===== src/rtl/sram_arbiter.sv =====
// Two-port arbiter/sequencer for the shared async SRAM; video has priority, host starvation bounded by MAX_VIDEO_RUN.
// Ack one cycle after grant; read data valid ACCESS_CYCLES+1 after grant; requesters hold req until ack.
module sram_arbiter #(
  parameter int ACCESS_CYCLES = 2,
  parameter int MAX_VIDEO_RUN = 8
) (
  input  logic        clk,
  input  logic        reset,

  input  logic        vid_req,
  input  logic [17:0] vid_addr,
  output logic        vid_ack,
  output logic [15:0] vid_rdata,
  output logic        vid_rvalid,

  input  logic        host_req,
  input  logic        host_we,
  input  logic [17:0] host_addr,
  input  logic [15:0] host_wdata,
  input  logic [1:0]  host_be,
  output logic        host_ack,
  output logic [15:0] host_rdata,
  output logic        host_rvalid,

  output logic [17:0] ram_addr,
  input  logic [15:0] ram_din,
  output logic [15:0] ram_dout,
  output logic        ram_ce,
  output logic        ram_oe,
  output logic        ram_we,
  output logic        ram_lb,
  output logic        ram_hb
);

  localparam int CW = (ACCESS_CYCLES > 1) ? $clog2(ACCESS_CYCLES) : 1;
  localparam int RW = $clog2(MAX_VIDEO_RUN + 1);
  localparam logic [CW-1:0] CNT_LAST = CW'(ACCESS_CYCLES - 1);
  localparam logic [RW-1:0] RUN_MAX  = RW'(MAX_VIDEO_RUN);

  typedef enum logic [2:0] {
    S_IDLE,
    S_READ,
    S_W_SETUP,
    S_W_PULSE,
    S_W_HOLD
  } state_t;

  state_t        state, state_nxt;
  logic [CW-1:0] cnt, cnt_nxt;
  logic [RW-1:0] run_cnt, run_nxt;
  logic          cnt_last;
  logic          grant_vid, grant_host;

  // Captured request attributes for the access in flight.
  logic          owner_vid;
  logic [1:0]    cap_be;
  logic [15:0]   cap_wdata;

  logic [17:0]   addr_nxt;
  logic [1:0]    be_sel;
  logic [15:0]   wdata_sel, dout_nxt;
  logic          ce_nxt, oe_nxt, we_nxt, lb_nxt, hb_nxt, write_nxt;
  logic          read_done;

  assign cnt_last  = (cnt == CNT_LAST);
  assign read_done = (state == S_READ) && cnt_last;

  always_ff @(posedge clk) begin
    if (reset) begin
      state   <= S_IDLE;
      cnt     <= '0;
      run_cnt <= '0;
    end else begin
      state   <= state_nxt;
      cnt     <= cnt_nxt;
      run_cnt <= run_nxt;
    end
  end

  always_comb begin
    state_nxt  = state;
    cnt_nxt    = cnt;
    run_nxt    = run_cnt;
    grant_vid  = 1'b0;
    grant_host = 1'b0;
    case (state)
      S_IDLE: begin
        cnt_nxt = '0;
        if (vid_req && !((run_cnt == RUN_MAX) && host_req)) begin
          grant_vid = 1'b1;
          state_nxt = S_READ;
          if (run_cnt != RUN_MAX) run_nxt = run_cnt + 1'b1;
        end else if (host_req) begin
          grant_host = 1'b1;
          state_nxt  = host_we ? S_W_SETUP : S_READ;
          run_nxt    = '0;
        end else begin
          run_nxt = '0;
        end
      end
      S_READ: begin
        if (cnt_last) begin
          state_nxt = S_IDLE;
          cnt_nxt   = '0;
        end else begin
          cnt_nxt = cnt + 1'b1;
        end
      end
      S_W_SETUP: begin
        state_nxt = S_W_PULSE;
        cnt_nxt   = '0;
      end
      S_W_PULSE: begin
        if (cnt_last) begin
          state_nxt = S_W_HOLD;
          cnt_nxt   = '0;
        end else begin
          cnt_nxt = cnt + 1'b1;
        end
      end
      S_W_HOLD: state_nxt = S_IDLE;
      default:  state_nxt = S_IDLE;
    endcase
  end

  // Next values of the registered SRAM bus, derived from the state being entered.
  always_comb begin
    addr_nxt  = ram_addr;
    be_sel    = cap_be;
    wdata_sel = cap_wdata;
    if (grant_vid) begin
      addr_nxt = vid_addr;
    end else if (grant_host) begin
      addr_nxt  = host_addr;
      be_sel    = host_be;
      wdata_sel = host_wdata;
    end
    ce_nxt    = (state_nxt != S_IDLE);
    oe_nxt    = (state_nxt == S_READ);
    we_nxt    = (state_nxt == S_W_PULSE);
    write_nxt = (state_nxt == S_W_SETUP) || (state_nxt == S_W_PULSE) ||
                (state_nxt == S_W_HOLD);
    lb_nxt    = oe_nxt || (write_nxt && be_sel[0]);
    hb_nxt    = oe_nxt || (write_nxt && be_sel[1]);
    dout_nxt  = write_nxt ? wdata_sel : 16'h0000;
  end

  always_ff @(posedge clk) begin
    if (reset) begin
      owner_vid   <= 1'b0;
      cap_be      <= 2'b00;
      cap_wdata   <= 16'h0000;
      ram_addr    <= 18'h00000;
      ram_dout    <= 16'h0000;
      ram_ce      <= 1'b0;
      ram_oe      <= 1'b0;
      ram_we      <= 1'b0;
      ram_lb      <= 1'b0;
      ram_hb      <= 1'b0;
      vid_ack     <= 1'b0;
      host_ack    <= 1'b0;
      vid_rdata   <= 16'h0000;
      host_rdata  <= 16'h0000;
      vid_rvalid  <= 1'b0;
      host_rvalid <= 1'b0;
    end else begin
      if (grant_vid) begin
        owner_vid <= 1'b1;
      end else if (grant_host) begin
        owner_vid <= 1'b0;
        cap_be    <= host_be;
        cap_wdata <= host_wdata;
      end
      ram_addr    <= addr_nxt;
      ram_dout    <= dout_nxt;
      ram_ce      <= ce_nxt;
      ram_oe      <= oe_nxt;
      ram_we      <= we_nxt;
      ram_lb      <= lb_nxt;
      ram_hb      <= hb_nxt;
      vid_ack     <= grant_vid;
      host_ack    <= grant_host;
      vid_rvalid  <= read_done && owner_vid;
      host_rvalid <= read_done && !owner_vid;
      if (read_done && owner_vid)  vid_rdata  <= ram_din;
      if (read_done && !owner_vid) host_rdata <= ram_din;
    end
  end

endmodule


===== config.mk =====
export PLATFORM = asap7
export DESIGN_NAME = sram_arbiter
export DESIGN_NICKNAME = d
export VERILOG_FILES = /design/src/rtl/sram_arbiter.sv
export SDC_FILE = /design/constraint.sdc
export NUM_CORES = 1
export LEC_CHECK = 0
export BUFFER_PORTS_ARGS = -buffer_cell BUFx2_ASAP7_75t_R
export CORE_MARGIN = 1
export CORE_UTILIZATION = 56
export CORNER = BC
export DETAILED_ROUTE_END_ITERATION = 8
export GPL_ROUTABILITY_DRIVEN = 1
export GPL_TIMING_DRIVEN = 0
export PLACE_DENSITY_LB_ADDON = 0.2
export SLEW_MARGIN = 20
export SYNTH_ARGS = -nofsm -noshare
export SYNTH_HDL_FRONTEND = slang
export SYNTH_SLANG_ARGS = --single-unit

===== constraint.sdc =====
# times in ps, capacitances in fF
create_clock -name clk -period 425 [get_ports clk]
set_input_delay 42.5 -clock clk [delete_from_list [all_inputs] [get_ports clk]]
set_output_delay 42.5 -clock clk [all_outputs]
set_load 2 [all_outputs]

==> results of run 1 <==
-- power groups by stage --
stage / logic (mW) / registers [mW] / clock network (mW)
final: 0.170 / 0.408 / 0.239
after detailed placement: 0.169 / 0.421 / 0
after global routing: 0.177 / 0.409 / 0.250
after CTS: 0.170 / 0.408 / 0.240
after global placement: 0.168 / 0.421 / 0
after floorplan: 0.123 / 0.420 / 0
-- worst max-delay path, stage by stage, from the launching register on --
cell and delay [ps]:
DFFHQNx1 59, AND3x4 33, NAND2x1 10, BUFx3 21, BUFx3 23, AO21x1 16, OA211x2 18
-- layout make-up --
cell class,instances,area share
timing repair buffer,149,0.139
clock inverter,3,0.00709
clock buffer,13,0.0220
tap,76,0.0284
multi-input combinational,245,0.322
sequential,102,0.381
inverter,102,0.0573
buffer,39,0.0435
-- worst paths after layout --
path / to
max: ram_addr[15]
min reg2reg: cap_be[0]
min: vid_rdata[1]
max reg2reg: ram_addr[15]
-- layer usage --
metal  wire [um]  up-vias
M1             -     1926
M2           479     2376
M3           569      368
M4           137      112
M5            93        0
M6             0        0
M7             0        -
-- state kept, by name, indices dropped and copies added (netlist names), 2 cells and up --
name        cells
ram_dout       16
state           3
ram_addr       18
cap_be          2
run_cnt         4
vid_rdata      16
cap_wdata      16
host_rdata     16
-- stage by stage --
stage           util  hold WS, ps  instance area (sq um)
2_1_floorplan      -         42.9                   62.7
3_3_place_gp   0.701         43.6                   75.7
3_5_place_dp   0.701         44.6                   75.7
4_1_cts        0.723         8.00                   78.1
5_1_grt        0.723         5.26                   78.1
6_report       0.723         8.44                   78.1
-- Yosys cell counts (2+ instances only) --
master    instances
NAND2x1          38
OA211x2          83
AO32x1            2
BUFx3             9
AND4x1            2
INVx1           101
AO21x1           22
BUFx2            23
DFFHQNx1        102
OR3x1            41
BUFx6f            4
OAI21x1           4
NOR2x1            6
OA21x2            3
AND3x1            4
AND2x2           23
BUFx4f            3
OR4x1             4
-- cells by family after synthesis --
| group | Yosys count |
|---|---|
| buffers and inverters | 141 |
| AND/OR/NAND/NOR | 123 |
| AO/OA/AOI/OAI | 122 |
| flip-flops | 102 |
==> results.py, run 1 <==
metrics = {
    "status": {
        "status": "finished clean",
    },
    "pwr": {
        "internal_power_mw": 0.594,
        "p_comb_frac": 0.208,
        "power_frac_clock": 0.293,
        "swShare": 0.272,
        "pwr_density_cell_mw_per_mm2": 10500,
        "vdd_drop_max_uv": 4650,
        "seq_power_share": 0.500,
        "p_switching_mw": 0.222,
        "power.total_mw": 0.816,
        "p_leak_nw": 50.1,
    },
    "sta": {
        "rsz0062_at_grt": "false",
        "setup-tns-final_ps": 0,
        "drv_slew": 0,
        "setup_viol": 0,
        "finalCriticalPeriod_ps": 194,
        "maxSlewHeadroom": 0.855,
        "final.setup_skew_ps": 4.92,
        "tightest_slew_ps": 46.4,
        "finalCritPeriodShare": 0.457,
        "clock.fmax_mhz": 5150,
        "hold_viol": 0,
        "layout_setup_ws_ps": 231,
    },
    "route": {
        "wire_per_inst_um": 1.76,
        "drc": 0,
        "firstDrtPassIters": 4,
        "drtIter0Drc": 111,
        "ant_nets": 0,
        "num_vias": 4782,
        "routed_wirelength_mm": 1.28,
        "vias_per_cell": 6.56,
    },
    "clock_tree": {
        "cts_made_buffers": 9,
        "clock-sinks": 102,
        "hold_buffers": 1,
        "tritoncts": "done",
        "cts.path.max_buffers": 2,
        "cts_max_level": 3,
        "clk_pin_slew_ps": 39,
        "cts_setup_buffers": 0,
        "cts-root-buf": "BUFx2",
        "cts.repair.resized": 0,
        "clk_latency_ps": 51,
    },
    "placed_design": {
        "routabilityCongestion": 0.560,
        "portBuffers": 148,
        "dp_hpwl_um": 968,
        "dp.cells": 712,
        "dp_worst_setup_slack_ps": 236,
    },
    "floorplan": {
        "die_y_um": 12.6,
        "ioPinCount": 150,
        "rows": 38,
        "die_w_um": 12.6,
        "coreArea_sq_um": 108,
        "design.die.area_sq_um": 158,
        "initial_utilization": 0.581,
    },
    "setup_path": {
        "cp-startpoint": "state[1]",
        "path_class": "flip-flop to flip-flop",
        "r2r_start": "state[1]",
        "worstRegToRegCells": 6,
        "r2r_slack_ps": 231,
        "required_ps": 466,
        "cp_max_fo": 10,
        "end_kind": "flip-flop",
        "critPathLaunchType": "flip-flop",
        "cp.arrival_ps": 236,
    },
    "synthesis": {
        "syn_area_sq_um": 62.7,
        "synth.top_cells.by_area": "DFFHQNx1 47%, OA211x2 15%, INVx1 7.0%",
        "synth_flop_cell": "DFFHQNx1",
        "yosysTopAreaCell": "DFFHQNx1",
        "synth_comb_area_leader": "compound AO/OA/AOI/OAI gates",
        "synth-async-reset-ratio": 0,
        "synth-seq-cells": 102,
        "synth_nets": 563,
        "ys_seq_area_frac": 0.474,
        "avgSynthCellArea_sq_um": 0.129,
        "yosys.area_share.adder": 0,
        "synth_xor_area_frac": 0,
        "synthSimpleGateAreaFrac": 0.177,
        "netlist_instances": 488,
        "synth_top_area_frac": 0.474,
        "ys_warn_count": 1,
        "synth_cell_types": 32,
        "synth_compound_area_frac": 0.223,
    },
    "hold_path": {
        "min_path_cells": 2,
        "min-delay-start": "ram_din[1]",
        "hold_path_class": "primary input to flip-flop",
    },
    "layout": {
        "num_antenna_cells": 0,
        "layout_common_cells": "182 x BUFx2, 102 x DFFHQNx1, 101 x INVx1, 83 x OA211x2, 41 x OR3x1",
        "final_common_cell": "BUFx2",
        "layout-drive-gt1-share": 0.493,
        "fill_cells": 602,
        "fin_nets": 723,
        "syn_to_final_growth_pct": 24.5,
        "regArea_sq_um": 29.7,
        "final_cells": 729,
        "multiInputGateArea_sq_um": 25.1,
    },
    "global_route": {
        "m3_usage": 0.184,
        "track_usage": 0.0984,
        "grt_util_m2": 0.215,
        "grt_pass1_wl_mm": 2.09,
        "m4_usage": 0.0360,
        "grt_start_max_net_pins": 18,
        "grt-busiest-layer": "M2",
        "overflow": 0,
        "grt_pass1_vias": 4710,
    },
    "flow_run": {
        "max-cap-violations": 0,
    },
}
Note: power is estimated with default switching activity, not from simulation.
==> run 2, diff against run 1 <==
--- a/config.mk
+++ b/config.mk
@@ -7,7 +7,7 @@
 export LEC_CHECK = 0
 export BUFFER_PORTS_ARGS = -buffer_cell BUFx2_ASAP7_75t_R
 export CORE_MARGIN = 1
-export CORE_UTILIZATION = 56
+export CORE_UTILIZATION = 52
 export CORNER = BC
 export DETAILED_ROUTE_END_ITERATION = 8
 export GPL_ROUTABILITY_DRIVEN = 1
==> constraint.sdc (replaced) <==
# times in ps, capacitances in fF
create_clock -name clk -period 200 [get_ports clk]
set_input_delay 20 -clock clk [delete_from_list [all_inputs] [get_ports clk]]
set_output_delay 20 -clock clk [all_outputs]
set_load 2 [all_outputs]
==> results.py, run 2 (synthesized netlist as in run 1, its figures left out) <==
metrics = {
    "sta": {
        "tightest_slew_ps": 45.5,
        "drv_slew": 0,
        "finalCriticalPeriod_ps": 189,
        "rsz0062_at_grt": "false",
        "setup_viol": 0,
        "final.setup_skew_ps": 4.34,
        "layout_setup_ws_ps": 11.0,
        "clock.fmax_mhz": 5290,
        "hold_viol": 0,
        "maxSlewHeadroom": 0.858,
        "setup-tns-final_ps": 0,
        "hold_ws_ps": 1.65,
        "finalCritPeriodShare": 0.945,
    },
    "route": {
        "wire_per_inst_um": 1.79,
        "drc": 0,
        "drtIter0Drc": 152,
        "ant_nets": 0,
        "num_vias": 4940,
        "routed_wirelength_mm": 1.36,
        "vias_per_cell": 6.50,
        "firstDrtPassIters": 6,
    },
    "pwr": {
        "vdd_drop_max_uv": 10400,
        "pwr_density_cell_mw_per_mm2": 21800,
        "p_leak_nw": 51.3,
        "power.total_mw": 1.75,
    },
    "setup_path": {
        "cp_max_fo": 10,
        "cp.arrival_ps": 231,
        "required_ps": 242,
        "critPathLaunchType": "flip-flop",
        "path_class": "flip-flop to flip-flop",
        "end_kind": "flip-flop",
    },
    "floorplan": {
        "initial_utilization": 0.533,
        "ioPinCount": 150,
        "die_w_um": 13.0,
        "design.die.area_sq_um": 169,
        "rows": 40,
        "die_y_um": 13.0,
        "coreArea_sq_um": 118,
    },
    "clock_tree": {
        "tritoncts": "done",
        "cts_setup_buffers": 0,
        "hold_buffers": 21,
        "cts.repair.resized": 0,
        "clk_latency_ps": 50,
        "cts_made_buffers": 9,
        "cts.path.max_buffers": 2,
        "cts_max_level": 3,
        "clock-sinks": 102,
        "clk_pin_slew_ps": 22,
        "cts-root-buf": "BUFx4",
    },
    "global_route": {
        "overflow": 0,
        "grt_start_max_net_pins": 18,
        "track_usage": 0.0982,
        "grt_pass1_vias": 4880,
        "grt_pass1_wl_mm": 2.14,
    },
    "layout": {
        "final_cells": 760,
        "layout_common_cells": "199 x BUFx2, 102 x DFFHQNx1, 101 x INVx1, 83 x OA211x2, 41 x OR3x1",
        "syn_to_final_growth_pct": 27.8,
        "final_common_cell": "BUFx2",
        "largest-register": "ram_addr",
        "fin_nets": 750,
        "num_antenna_cells": 0,
        "largest_reg_flops": 18,
        "layout-drive-gt1-share": 0.513,
    },
    "placed_design": {
        "routabilityCongestion": 0.554,
        "portBuffers": 148,
        "dp_worst_setup_slack_ps": 10.2,
        "dp_hpwl_mm": 1.00,
        "dp.cells": 716,
    },
    "hold_path": {
        "hold_path_class": "primary input to flip-flop",
    },
    "flow_run": {
        "max-cap-violations": 0,
    },
    "status": {
        "status": "finished clean",
    },
}
==> run 2: changes by cell type in the layout (fill, tap and decap cells not counted) <==
cell,previous run,this run
BUFx2,182,199
BUFx4,0,9
BUFx12,0,1
BUFx24,2,1
CKINVDCx5p33,0,1
CKINVDCx6p67,1,0
INVx3,0,1
==> run 2: worst paths after layout <==
check | start | endpoint | slack [ps] | depth (start not counted)
setup reg to reg | state[1] | ram_addr[13] | 11 | 6
hold reg to reg | cap_be[0] | cap_be[0] | 46 | 2
setup / recovery | state[1] | ram_addr[13] | 11 | 6
hold / removal | ram_din[1] | vid_rdata[1] | 2 | 3
==> run 2: power by group <==
part	internal, mW	leakage [nW]	switching (mW)
sequential	0.843	16.6	0.0208
clock	0.236	1.76	0.276
combinational	0.196	32.9	0.178
==> run 2: area by class of cell <==
class	instances	area [sq um]
well taps	80	2.33
clock buffers	12	1.71
flip-flops and latches	102	29.7
inverters	102	4.48
repair buffers	176	12.8
fillers	667	37.6
clock inverters	4	0.598
plain buffers	39	3.40
multi-input cells	245	25.1
==> run 2: worst max-delay path, cell delays in order, from the launching register on <==
cell	delay [ps]
DFFHQNx1	55
AND3x4	33
NAND2x1	11
BUFx3	20
BUFx3	24
AO21x1	17
OA211x2	18
==> run 2: through the flow <==
step                 util  instance area [sq um]
floorplan               -                   62.7
global placement    0.644                   75.9
detailed placement  0.644                   75.9
CTS                 0.676                   79.7
global route        0.681                   80.2
finish              0.681                   80.2
==> run 2: routing by layer <==
metal	routed length, um	GRT usage	share of wire
M7	0	0	0
M6	0	0	0
M5	90	0.0440	0.066
M4	162	0.0345	0.12
M3	621	0.193	0.46
M2	483	0.212	0.36
==> run 3, diff against run 2 <==
--- a/config.mk
+++ b/config.mk
@@ -13,6 +13,7 @@
 export GPL_ROUTABILITY_DRIVEN = 1
 export GPL_TIMING_DRIVEN = 0
 export PLACE_DENSITY_LB_ADDON = 0.2
+export RECOVER_POWER = 50
 export SLEW_MARGIN = 20
 export SYNTH_ARGS = -nofsm -noshare
 export SYNTH_HDL_FRONTEND = slang
==> results.py, run 3 (synthesized netlist as in run 1, its figures left out) <==
metrics = {
    "route": {
        "route.m3.wl_um": 621,
        "vias_per_cell": 6.50,
        "drc": 0,
        "routed_wirelength_mm": 1.36,
        "drtIter0Drc": 152,
        "firstDrtPassIters": 6,
        "wire_per_inst_um": 1.79,
        "wl_m4_um": 162,
        "num_vias": 4940,
        "m2_length_um": 483,
        "ant_nets": 0,
    },
    "layout": {
        "fin_nets": 750,
        "layout-drive-gt1-share": 0.513,
        "num_antenna_cells": 0,
        "final_common_cell": "BUFx2",
        "largest_reg_flops": 18,
        "final_cells": 760,
        "largest-register": "ram_addr",
        "fill_cells": 665,
        "layout_common_cells": "201 x BUFx2, 102 x DFFHQNx1, 101 x INVx1, 83 x OA211x2, 41 x OR3x1",
        "syn_to_final_growth_pct": 27.8,
        "post-route-util": 0.681,
    },
    "clock_tree": {
        "tritoncts": "done",
        "cts.path.max_buffers": 2,
        "cts_made_buffers": 9,
        "clk_latency_ps": 50,
        "clk_pin_slew_ps": 22,
        "clock-sinks": 102,
        "cts-root-buf": "BUFx4",
        "cts_max_level": 3,
    },
    "placed_design": {
        "dp.cells": 716,
        "routabilityCongestion": 0.554,
        "dp_hpwl_mm": 1.00,
        "portBuffers": 148,
    },
    "pwr": {
        "p_leak_nw": 51.3,
        "p_comb_frac": 0.213,
        "seq_power_share": 0.494,
        "pwr_density_cell_mw_per_mm2": 21800,
        "internal_power_mw": 1.28,
        "power_frac_clock": 0.293,
        "swShare": 0.271,
        "p_switching_mw": 0.474,
        "vdd_drop_max_uv": 10400,
    },
    "setup_path": {
        "crit_path_end": "ram_addr[13]",
        "cp-startpoint": "state[1]",
        "worstRegToRegCells": 6,
        "critPathLaunchType": "flip-flop",
        "end_kind": "flip-flop",
        "required_ps": 242,
        "r2r_slack_ps": 11,
        "path_class": "flip-flop to flip-flop",
        "cp.arrival_ps": 231,
        "cp_max_fo": 10,
        "timing.rr.end": "ram_addr[13]",
        "r2r_start": "state[1]",
    },
    "flow_run": {
        "max-cap-violations": 0,
    },
    "global_route": {
        "overflow": 0,
        "grt_pass1_vias": 4880,
        "grt_start_max_net_pins": 18,
        "track_usage": 0.0982,
        "grt_pass1_wl_mm": 2.14,
    },
    "sta": {
        "hold_ws_ps": 1.65,
        "maxSlewHeadroom": 0.858,
        "setup_viol": 0,
        "finalCriticalPeriod_ps": 189,
        "finalCritPeriodShare": 0.945,
        "setup-tns-final_ps": 0,
        "drv_slew": 0,
        "hold_viol": 0,
        "tightest_slew_ps": 45.5,
        "clock.fmax_mhz": 5290,
        "rsz0062_at_grt": "false",
        "final.setup_skew_ps": 4.34,
    },
    "floorplan": {
        "rows": 40,
        "initial_utilization": 0.533,
        "coreArea_sq_um": 118,
        "design.die.area_sq_um": 169,
        "ioPinCount": 150,
        "die_w_um": 13.0,
        "die_y_um": 13.0,
    },
    "status": {
        "status": "finished clean",
    },
    "hold_path": {
        "hold_path_class": "primary input to flip-flop",
        "min-delay-start": "ram_din[1]",
    },
}
[run 3: worst max-delay path, stage by stage (launching register included)]
cell and delay, ps:
DFFHQNx1 55, AND3x4 33, NAND2x1 11, BUFx3 20, BUFx3 24, AO21x1 17, OA211x2 18
[run 3: through the flow]
step | power (mW) | setup slack [ps] | area (sq um)
floorplan | 1.15 | 24.3 | 62.7
global placement | 1.25 | 11.0 | 75.9
detailed placement | 1.26 | 10.2 | 75.9
CTS | 1.75 | 11.8 | 79.7
global route | 1.79 | 5.31 | 80.2
finish | 1.75 | 11.0 | 80.2
[run 3: how the worst min path moves through the flow]
| stage | cells after the start | slack, ps | endpoint |
|---|---|---|---|
| after global placement | 2 | 31 | run_cnt[1] |
| after CTS | 3 | 0.2 | host_rdata[8] |
| final | 3 | 2 | vid_rdata[1] |
| after global routing | 3 | 0.09 | vid_rdata[4] |
| after detailed placement | 2 | 31 | run_cnt[1] |
| after floorplan | 2 | 28 | run_cnt[1] |
[run 3: final cells by class]
cell class,count,area (sq um),share of cell area
plain buffers,39,3.37,0.0420
inverters,102,4.48,0.0558
multi-input cells,245,25.1,0.313
clock inverters,4,0.598,0.00746
repair buffers,176,12.8,0.160
well taps,80,2.33,0.0291
clock buffers,12,1.71,0.0213
flip-flops and latches,102,29.7,0.371
[run 3: timing repair]
item                                    in CTS  in global routing
hold buffers                                21                  7
endpoints found under the hold margin       41                  7
setup buffers                                0                  0
endpoints found under the setup margin       0                  0
resized for setup                            0                  0
[run 3: layer usage]
metal | GRT usage | part of all wire | vias up
M1 | - | - | 1980
M7 | 0 | 0 | -
M2 | 0.212 | 0.36 | 2480
M4 | 0.0345 | 0.12 | 102
M3 | 0.193 | 0.46 | 378
M6 | 0 | 0 | 0
M5 | 0.0440 | 0.066 | 0
[run 3: power groups by stage]
stage	combinational (mW)	clock [mW]	sequential (mW)
CTS	0.372	0.515	0.864
global placement	0.357	0	0.895
global route	0.391	0.536	0.867
finish	0.373	0.512	0.864
detailed placement	0.361	0	0.895
floorplan	0.261	0	0.893
